File: src/rtl/miter_sweep_ctrl.sv
// Exhaustive stimulus-and-compare controller for a combinational miter: sweeps every
// input pattern, waits a settle time, and records the first failure plus a mismatch count.
module miter_sweep_ctrl #(
    parameter int N_IN   = 3,
    parameter int N_OUT  = 2,
    parameter int SETTLE = 1
) (
    input  logic              clk,
    input  logic              rst,
    input  logic              start,
    input  logic              stop_on_first,
    output logic [N_IN-1:0]   pi,
    input  logic [N_OUT-1:0]  po_impl,
    input  logic [N_OUT-1:0]  po_ref,
    output logic              busy,
    output logic              done,
    output logic              mismatch,
    output logic [N_IN-1:0]   fail_pattern,
    output logic [N_OUT-1:0]  fail_mask,
    output logic [N_IN:0]     mismatch_count
);

    typedef enum logic [1:0] {
        S_IDLE,
        S_SETTLE,
        S_COMPARE,
        S_DONE
    } state_t;

    localparam logic [7:0]      SETTLE_LOAD = 8'(SETTLE - 1);
    localparam logic [N_IN-1:0] LAST_PAT    = '1;

    state_t            state_reg;
    logic [7:0]        settle_reg;
    logic              stop_reg;
    logic [N_IN-1:0]   pat_reg;
    logic              busy_reg;
    logic              done_reg;
    logic              mismatch_reg;
    logic [N_IN-1:0]   fail_pattern_reg;
    logic [N_OUT-1:0]  fail_mask_reg;
    logic [N_IN:0]     count_reg;

    logic [N_OUT-1:0]  diff;
    logic              any_diff;

    genvar gi;
    generate
        for (gi = 0; gi < N_OUT; gi++) begin : g_diff
            assign diff[gi] = po_impl[gi] ^ po_ref[gi];
        end
    endgenerate

    assign any_diff = |diff;

    always_ff @(posedge clk) begin
        if (rst) begin
            state_reg        <= S_IDLE;
            settle_reg       <= '0;
            stop_reg         <= 1'b0;
            pat_reg          <= '0;
            busy_reg         <= 1'b0;
            done_reg         <= 1'b0;
            mismatch_reg     <= 1'b0;
            fail_pattern_reg <= '0;
            fail_mask_reg    <= '0;
            count_reg        <= '0;
        end else begin
            case (state_reg)
                S_IDLE, S_DONE: begin
                    if (start) begin
                        state_reg        <= S_SETTLE;
                        settle_reg       <= SETTLE_LOAD;
                        stop_reg         <= stop_on_first;
                        pat_reg          <= '0;
                        busy_reg         <= 1'b1;
                        done_reg         <= 1'b0;
                        mismatch_reg     <= 1'b0;
                        fail_pattern_reg <= '0;
                        fail_mask_reg    <= '0;
                        count_reg        <= '0;
                    end
                end
                S_SETTLE: begin
                    if (settle_reg == 8'd0) begin
                        state_reg <= S_COMPARE;
                    end else begin
                        settle_reg <= settle_reg - 1'b1;
                    end
                end
                S_COMPARE: begin
                    if (any_diff) begin
                        count_reg <= count_reg + 1'b1;
                        if (!mismatch_reg) begin
                            mismatch_reg     <= 1'b1;
                            fail_pattern_reg <= pat_reg;
                            fail_mask_reg    <= diff;
                        end
                    end
                    // The sweep ends at the all-ones pattern, so pat_reg never wraps.
                    if ((any_diff && stop_reg) || (pat_reg == LAST_PAT)) begin
                        state_reg <= S_DONE;
                        busy_reg  <= 1'b0;
                        done_reg  <= 1'b1;
                    end else begin
                        state_reg  <= S_SETTLE;
                        settle_reg <= SETTLE_LOAD;
                        pat_reg    <= pat_reg + 1'b1;
                    end
                end
                default: state_reg <= S_IDLE;
            endcase
        end
    end

    assign pi             = pat_reg;
    assign busy           = busy_reg;
    assign done           = done_reg;
    assign mismatch       = mismatch_reg;
    assign fail_pattern   = fail_pattern_reg;
    assign fail_mask      = fail_mask_reg;
    assign mismatch_count = count_reg;

endmodule

File: config.mk
export PLATFORM = asap7
export DESIGN_NAME = miter_sweep_ctrl
export DESIGN_NICKNAME = d
export VERILOG_FILES = /design/src/rtl/miter_sweep_ctrl.sv
export SDC_FILE = /design/constraint.sdc
export NUM_CORES = 1
export LEC_CHECK = 0
export ABC_AREA = 1
export BUFFER_PORTS_ARGS = -buffer_cell BUFx2_ASAP7_75t_R
export CAP_MARGIN = 20
export CORE_MARGIN = 1.5
export CORE_UTILIZATION = 25
export CORNER = BC
export DETAILED_ROUTE_END_ITERATION = 8
export PLACE_DENSITY_LB_ADDON = 0.08
export SETUP_SLACK_MARGIN = 5.0
export SYNTH_ARGS = -nofsm -noshare
export SYNTH_HDL_FRONTEND = slang
export SYNTH_SLANG_ARGS = --single-unit
export TNS_END_PERCENT = 100
File: constraint.sdc
# times in ps, capacitances in fF
create_clock -name clk -period 210 [get_ports clk]
set_input_delay 31.5 -clock clk [delete_from_list [all_inputs] [get_ports clk]]
set_output_delay 31.5 -clock clk [all_outputs]
set_load 0.5 [all_outputs]
After elaboration in Yosys (flattened, before gate mapping)
Cells that the tools add are included.
{"block": "classes", "n_addsub": 3, "multipliers": 0, "div": 0, "order_cmp": 0, "eq_ne": 11, "n_shift": 0, "n_mux": 29, "bitwise": 2, "reduce_logical": 14}
{"operator": "8-bit two-way mux", "count": 3}
{"operator": "8-bit case mux with 3 select lines", "count": 1}
{"operator": "2-bit != test (second input constant)", "count": 7}
{"operator": "2-bit two-way mux", "count": 6}
{"operator": "3-bit two-way mux", "count": 4}
{"operator": "3-bit case mux with 2 select lines", "count": 2}
{"operator": "3-bit AND reduction", "count": 4}
{"operator": "8-bit zero test", "count": 1}
{"operator": "4-bit two-way mux", "count": 2}
{"operator": "4-bit case mux with 2 select lines", "count": 1}
{"operator": "8-bit by 1-bit subtractor with 8-bit output (second input constant)", "count": 1}
{"operator": "1-bit case mux with 2 select lines", "count": 3}
{"operator": "2-bit case mux with 3 select lines", "count": 1}
{"operator": "1-bit two-way mux", "count": 5}
{"operator": "4-bit by 1-bit adder with 4-bit output (second input constant)", "count": 1}
{"operator": "2-bit == test (second input constant)", "count": 2}
{"operator": "2-bit case mux with 2 select lines", "count": 1}
{"operator": "2-bit AND reduction", "count": 2}
{"operator": "4-bit AND reduction", "count": 1}
{"operator": "2-bit OR reduction", "count": 2}
{"operator": "3-bit by 1-bit adder with 3-bit output (second input constant)", "count": 1}
{"operator": "3-bit == test (second input constant)", "count": 1}
{"operator": "2-bit by 1-bit == test with 1-bit output (second input constant)", "count": 1}
{"operator": "2-bit zero test", "count": 1}
{"operator": "4 further kinds", "count": 5}
{"block": "word_totals", "register_bits": 26, "latchBits": 0, "mem_bits_rw": 0, "romBits": 0, "out_inout_bits": 15, "word_cells": 69, "n_memories": 0}

Longest topological paths before layout
Gate-level depths: netlist of run 1.
{"block": "depth", "depth_word": 6, "ltp_mapped": 10, "depth_no_buf": 10}

Least setup slack after synthesis of run 1
No wires, ideal clock.
{"block": "synth_timing", "path_kind": "register to register", "from": "reg state_reg[1]", "to": "reg busy_reg (netlist: busy)", "t_arrival_ps": 156.1, "required_time_ps": 194.9, "path_slack_ps": 38.7, "path_stages_with_launch": 9, "path_buffers": 0, "synth_period_minus_slack_ps": 171.3, "path_cell_list": "DFFHQNx1 INVx4 NAND2x2 INVx5 NAND2x2 NAND2x2 AOI21x1 AO21x1 AND2x2"}
{"block": "synth_between", "elab_chain_len": 4}
{"element": "start, declared", "line": "33", "text": "state_t state_reg;"}
{"element": "start signal, assigned", "line": "58", "text": "state_reg <= S_IDLE;"}
{"element": "start signal, assigned", "line": "72", "text": "state_reg <= S_SETTLE;"}
{"element": "start signal, assigned", "line": "86", "text": "state_reg <= S_COMPARE;"}
{"element": "2-bit == test or 2-bit zero test (tied branches)", "line": "69", "text": "case (state_reg)"}
{"element": "2-bit OR reduction", "line": "69"}
{"element": "2-bit != test (no line) or 2-bit nonzero test (tied branches)"}
{"element": "3-bit AND reduction (no line)"}
{"element": "end signal, assigned", "line": "62", "text": "busy_reg <= 1'b0;"}
{"element": "end signal, assigned", "line": "76", "text": "busy_reg <= 1'b1;"}
{"element": "end signal, assigned", "line": "103", "text": "busy_reg <= 1'b0;"}
{"element": "end, declared", "line": "37", "text": "logic busy_reg;"}
Parallel ways exist; a longest one is shown, timed or not.
A chain may end at the register's enable or synchronous reset.

Worst setup path after layout of run 1
{"block": "layout_timing", "from": "reg state_reg[1]", "to": "reg fail_mask_reg[0] (netlist: fail_mask[0])"}
{"block": "layout_between", "elab_chain_len": 4}
{"element": "2-bit == test or 2-bit zero test (tied branches)", "line": "69"}
{"element": "2-bit OR reduction", "line": "69"}
{"element": "2-bit != test (no line) or 2-bit nonzero test (tied branches)"}
{"element": "4-bit AND reduction (no line)"}
{"element": "end signal, assigned", "line": "97", "text": "fail_mask_reg <= diff;"}
{"element": "end, declared", "line": "41", "text": "logic [N_OUT-1:0] fail_mask_reg;"}
Parallel ways exist; a longest one is shown, timed or not.

==> run summary, run 1 <==
commonest non-fill, non-tap cell in the layout = INVx1
f_max = 5185 MHz
minimum clock period = 192.9 ps
number of max-cap violations = 0
Sw Pwr = 0.2469 mW
setup TNS = 0 ps
vias in the first global route = 1464
final clock skew = 6.850 ps
critical path type = reg -> reg
fraction of synthesis flops using an asynchronous set or reset pin = 0%
share of cells above drive strength 1 = 38.86%
Relative slew margins = 79.75%
global-route wire length before repair = 715 um
Comb power frac = 45.6%
Hold WC Path Type = in -> reg
final count of hold timing violations = 0
final estimated routing congestion in global placement = 0.4974
Post-CTS Setup Inserts = 0
die area = 161.2 sq um
Fin Hold WS = 10.19 ps
FF-to-FF path depth = 10
IO Pins = 23
Die Height = 12.70 um
Worst Path Max Fanout = 9
final core utilization = 29.99%
Yosys cell types = 27
dpl hpwl = 348 um
LEAKAGE = 16.99 nW
gr usage total = 3.478%
drt pass-1 iters = 2
Cells after Synth = 185
PortBufs = 22
row cnt = 35
Final Slew Violations = 0
Root Driver = BUFx2
clock power share = 15.2%
period utilization = 91.84%
number of synthesized register bits = 26
pwr/cell area = 21740 nW/um^2
WL M4 = 22 um
effective utilization at floorplan = 25.73%
WL M2 = 227 um
Seq pwr share = 39.2%
ANT nets after route = 0
Largest register FFs = 8
M3 WL post-DR = 178 um
Die Wd = 12.70 um
Routed WL = 441 um
startpoint class of the critical path = flip-flop
CTS tree = built
Max VDD drop = 3185 uV
# diodes = 0
commonest non-fill, non-tap cells in the layout = 29 x INVx1, 26 x DFFHQNx1, 26 x BUFx2, 18 x AOI21x1
Slew @ Worst Pin = 64.80 ps
Synthesized Nets = 193
syn_area_per_cell = 0.1270 sq um
htree depth = 1
Arrival @ worst endpoint = 224 ps
Ys Warns = 1
status = finished, final reports clean
drc violations = 0
Worst setup EP type = flip-flop
unrepaired setup endpoints after global routing = false
register area share after synthesis = 32.26%
vias post-DR = 1483
Most used DFF post-synth = DFFHQNx1
# setup viols final = 0
vias per cell = 5.278
area delta synth->final = 16.56%
remaining global-route overflow = 0
clk buf depth = 2
Req. time, crit path = 241 ps
wire per inst = 1.569 um
largest net degree at the start of global routing = 18
CTS buffer count = 3
core area = 91.34 sq um
Pint = 0.3487 mW
CTS clk-pin slew, worst paths = 41 ps
Clk Latency, worst-skew pair = 43 ps
hold path cells = 3
# nets final = 220
initial drt markers = 37
cell area after synthesis = 23.50 sq um
clock sinks = 26
Switching Share = 41.45%
stage by stage:
stage                     power, mW  area [sq um]  cells  setup slack [ps]
after floorplan              0.4845         23.50    185             38.74
after global placement       0.5173         27.03    276             20.19
after detailed placement     0.5157         27.03    276             17.85
after CTS                    0.6012         27.32    280             15.65
after global routing         0.6189         27.40    281             8.721
final                        0.5957         27.40    281             17.14
power by group through the flow:
stage / registers [mW] / clock network, mW / logic [mW]
2_1_floorplan: 0.240 / 0 / 0.245
3_3_place_gp: 0.241 / 0 / 0.276
3_5_place_dp: 0.241 / 0 / 0.275
4_1_cts: 0.234 / 0.0917 / 0.276
5_1_grt: 0.235 / 0.0975 / 0.286
6_report: 0.234 / 0.0905 / 0.272
final timing paths:
path                startpoint            to  slack [ps]
setup reg to reg  state_reg[1]  fail_mask[0]          17
setup / recovery  state_reg[1]  fail_mask[0]          17
hold / removal           start         pi[2]          10
hold reg to reg          pi[2]         pi[2]          43
cell families after synthesis:
group / after synthesis / synth area share [%]
flip-flops: 26 / 32.26
XOR/XNOR: 7 / 4.777
buffers and inverters: 38 / 8.561
AO/OA/AOI/OAI: 51 / 23.76
AND/OR/NAND/NOR: 63 / 30.65
critical path, cell delays in order (launching register included):
cell	delay (ps)
DFFHQNx1	57
INVx4	9
NAND2x2	22
INVx5	12
NAND2x2	14
NAND2x2	13
NOR2x2	13
NOR2x2	16
INVx4	10
NAND2x1	8
AOI21x1	9
metal layers:
layer	share of wire [%]	global-route usage (%)	vias to the layer above
M7	0	0	-
M6	0	0	0
M5	2.7	1.106	0
M4	5.0	1.173	13
M3	40	5.773	39
M2	51	9.017	803
M1	-	-	628
synthesized netlist by cell type (2+ instances only):
cell type / count / area [sq um]
INVx1: 29 / 1.268
DFFHQNx1: 26 / 7.582
AOI21x1: 18 / 2.100
NAND2x1: 15 / 1.312
OAI21x1: 15 / 1.750
NOR2x1: 11 / 0.9623
OA21x2: 10 / 1.021
AND2x2: 9 / 0.7873
NOR2x2: 8 / 1.166
AO21x1: 7 / 0.6124
NAND2x2: 7 / 1.021
XOR2x2: 4 / 0.6415
INVx2: 3 / 0.1750
NAND3x1: 3 / 0.4811
NOR3x1: 3 / 0.4811
XNOR2x2: 3 / 0.4811
BUFx2: 2 / 0.1458
INVx4: 2 / 0.1750
OR2x2: 2 / 0.1750
final cells by class:
cell class,count,area [sq um]
Fill cell,460,63.95
Inverter,35,1.720
Clock inverter,1,0.07290
Sequential cell,26,7.582
Multi-Input combinational cell,121,13.91
Clock buffer,3,0.2187
Tap cell,70,2.041
Timing Repair Buffer,25,1.852
what timing repair did:
action                    4_1_cts  5_1_grt
resized for setup               0        0
hold buffers                    0        1
hold endpoints to repair        0        1
Note: power is estimated with default switching activity, not from simulation.
==> run 2: changes to the inputs <==
CORE_UTILIZATION = 50   (was 25)
==> run summary, run 2 (synthesis gave the netlist of run 1 again) <==
status = finished, final reports clean
DP Worst Slack = 26.25 ps (+8.397 ps)
largest net degree at the start of global routing = 18 (unchanged)
CTS buffer count = 3 (unchanged)
Die Wd = 9.856 um (-22%)
CTS clk-pin slew, worst paths = 34 ps (-7 ps)
# nets final = 219 (-0.45%)
effective utilization at floorplan = 53.31% (+28 points)
wire per inst = 1.512 um (-3.7%)
CTS tree = built
Pint = 0.3564 mW (+2.2%)
IO Pins = 23 (unchanged)
critical path's slowest cell = DFFHQNx1
minimum clock period = 187.3 ps (-5.602 ps)
vias in the first global route = 1487 (+1.6%)
Slew @ Worst Pin = 65.75 ps (+0.9507 ps)
Sw Pwr = 0.2393 mW (-3.1%)
dpl hpwl = 322.8 um (-7.2%)
CP max stage delay = 55 ps (about the same)
drt pass-1 iters = 2 (unchanged)
Root Driver = BUFx2
final core utilization = 60.62% (+31 points)
CTS Hold Bufs = 0 (unchanged)
critical path type = reg -> reg
Largest register FFs = 8 (unchanged)
CP most frequent cell = NAND2x2
M3 WL post-DR = 188 um (+5.6%)
PostCTS Resize Cnt = 0 (unchanged)
row cnt = 24 (-31%)
Seq pwr share = 39.2% (about the same)
Post-CTS Setup Inserts = 0 (unchanged)
Worst Slack Setup Final = 22.74 ps (+5.602 ps)
Switching Share = 40.16% (-1.3 points)
Worst setup EP type = flip-flop
core area = 44.09 sq um (-52%)
Clk Latency, worst-skew pair = 38 ps (-5 ps)
startpoint class of the critical path = flip-flop
Fin Hold WS = 5.857 ps (-4.328 ps)
share of cells above drive strength 1 = 38.57% (-0.29 points)
final count of hold timing violations = 0 (unchanged)
final estimated routing congestion in global placement = 0.5171 (+4.0%)
clock sinks = 26 (unchanged)
commonest non-fill, non-tap cells in the layout = 29 x INVx1, 26 x DFFHQNx1, 25 x BUFx2, 18 x AOI21x1
area delta synth->final = 13.71%
overall power = 0.5957 mW (about the same)
WL M2 = 173 um (-24%)
delay-heaviest family, CP = simple AND/OR/NAND/NOR gates
Relative slew margins = 79.45% (-0.30 points)
Final Slew Violations = 0 (unchanged)
Buf/Inv on CP = 3 (unchanged)
Worst Path Max Fanout = 6 (-3)
setup TNS = 0 ps (unchanged)
CP Cell Sequence = INVx4 > NAND2x2 > INVx5 > NAND2x2 > NAND2x2 > NOR2x2 > NOR2x2 > INVx4 > NAND2x1 > AOI21x1
LEAKAGE = 16.98 nW (about the same)
vias post-DR = 1512 (+2.0%)
Arrival @ worst endpoint = 215 ps (-9 ps)
# diodes = 0 (unchanged)
# setup viols final = 0 (unchanged)
uppermost layer routed = M5
htree depth = 1 (unchanged)
Hold WC Path Type = in -> reg
vias per cell = 5.860 (+11%)
ANT nets after route = 0 (unchanged)
clock power share = 15.1% (about the same)
initial drt markers = 7 (-81%)
Routed WL = 390 um (-12%)
Comb power frac = 45.7% (about the same)
global-route wire length before repair = 687 um (-3.9%)
Max VDD drop = 5074 uV (+59%)
drc violations = 0 (unchanged)
period utilization = 89.17% (-2.7 points)
clk buf depth = 2 (unchanged)
pwr/cell area = 22290 nW/um^2 (+2.5%)
f_max = 5340 MHz (+3.0%)
unrepaired setup endpoints after global routing = false
number of max-cap violations = 0 (unchanged)
gr usage total = 5.280% (+1.8 points)
Die Height = 9.856 um (-22%)
commonest non-fill, non-tap cell in the layout = INVx1
remaining global-route overflow = 0 (unchanged)
die area = 97.14 sq um (-40%)
final clock skew = 3.170 ps (-3.680 ps)
Req. time, crit path = 237 ps (-4 ps)
WL M4 = 23 um (+4.5%)
PortBufs = 22 (unchanged)
==> run 2: cell types whose count changed in the layout (fill, tap and decap cells not counted), sizes merged <==
cell / change
INV: -1
==> run 2: through the flow <==
step,instance area (sq um),std cells
2_1_floorplan,23.50,185
3_3_place_gp,26.39,254
3_5_place_dp,26.39,254
4_1_cts,26.73,258
5_1_grt,26.73,258
6_report,26.73,258
==> run 2: layout make-up <==
type                    count  area, sq um
multi-input cells         121        13.91
fillers                   239        17.36
flip-flops and latches     26        7.582
clock buffers               4       0.3353
well taps                  48        1.400
inverters                  35        1.720
repair buffers             24        1.779
==> run 2: power groups by stage <==
stage | sequential, mW | clock, mW | combinational [mW]
after global placement | 0.240 | 0 | 0.271
after global routing | 0.235 | 0.0955 | 0.285
after floorplan | 0.240 | 0 | 0.245
after CTS | 0.233 | 0.0914 | 0.275
after detailed placement | 0.241 | 0 | 0.274
final | 0.233 | 0.0901 | 0.272
==> run 2: metal layers <==
layer / vias to the layer above / GRT usage (%)
M7: - / 0
M6: 0 / 0
M5: 0 / 0.9842
M4: 12 / 1.365
M3: 57 / 10.13
M2: 817 / 12.99
M1: 626 / -
==> run 2: worst paths after layout <==
path / from / slack [ps] / cells past startpoint / endpoint
worst max register to register: state_reg[1] / 23 / 10 / fail_pattern[2]
worst min register to register: pi[2] / 42 / 1 / pi[2]
worst min-delay path: stop_on_first / 6 / 2 / stop_reg
worst max-delay path: state_reg[1] / 23 / 10 / fail_pattern[2]
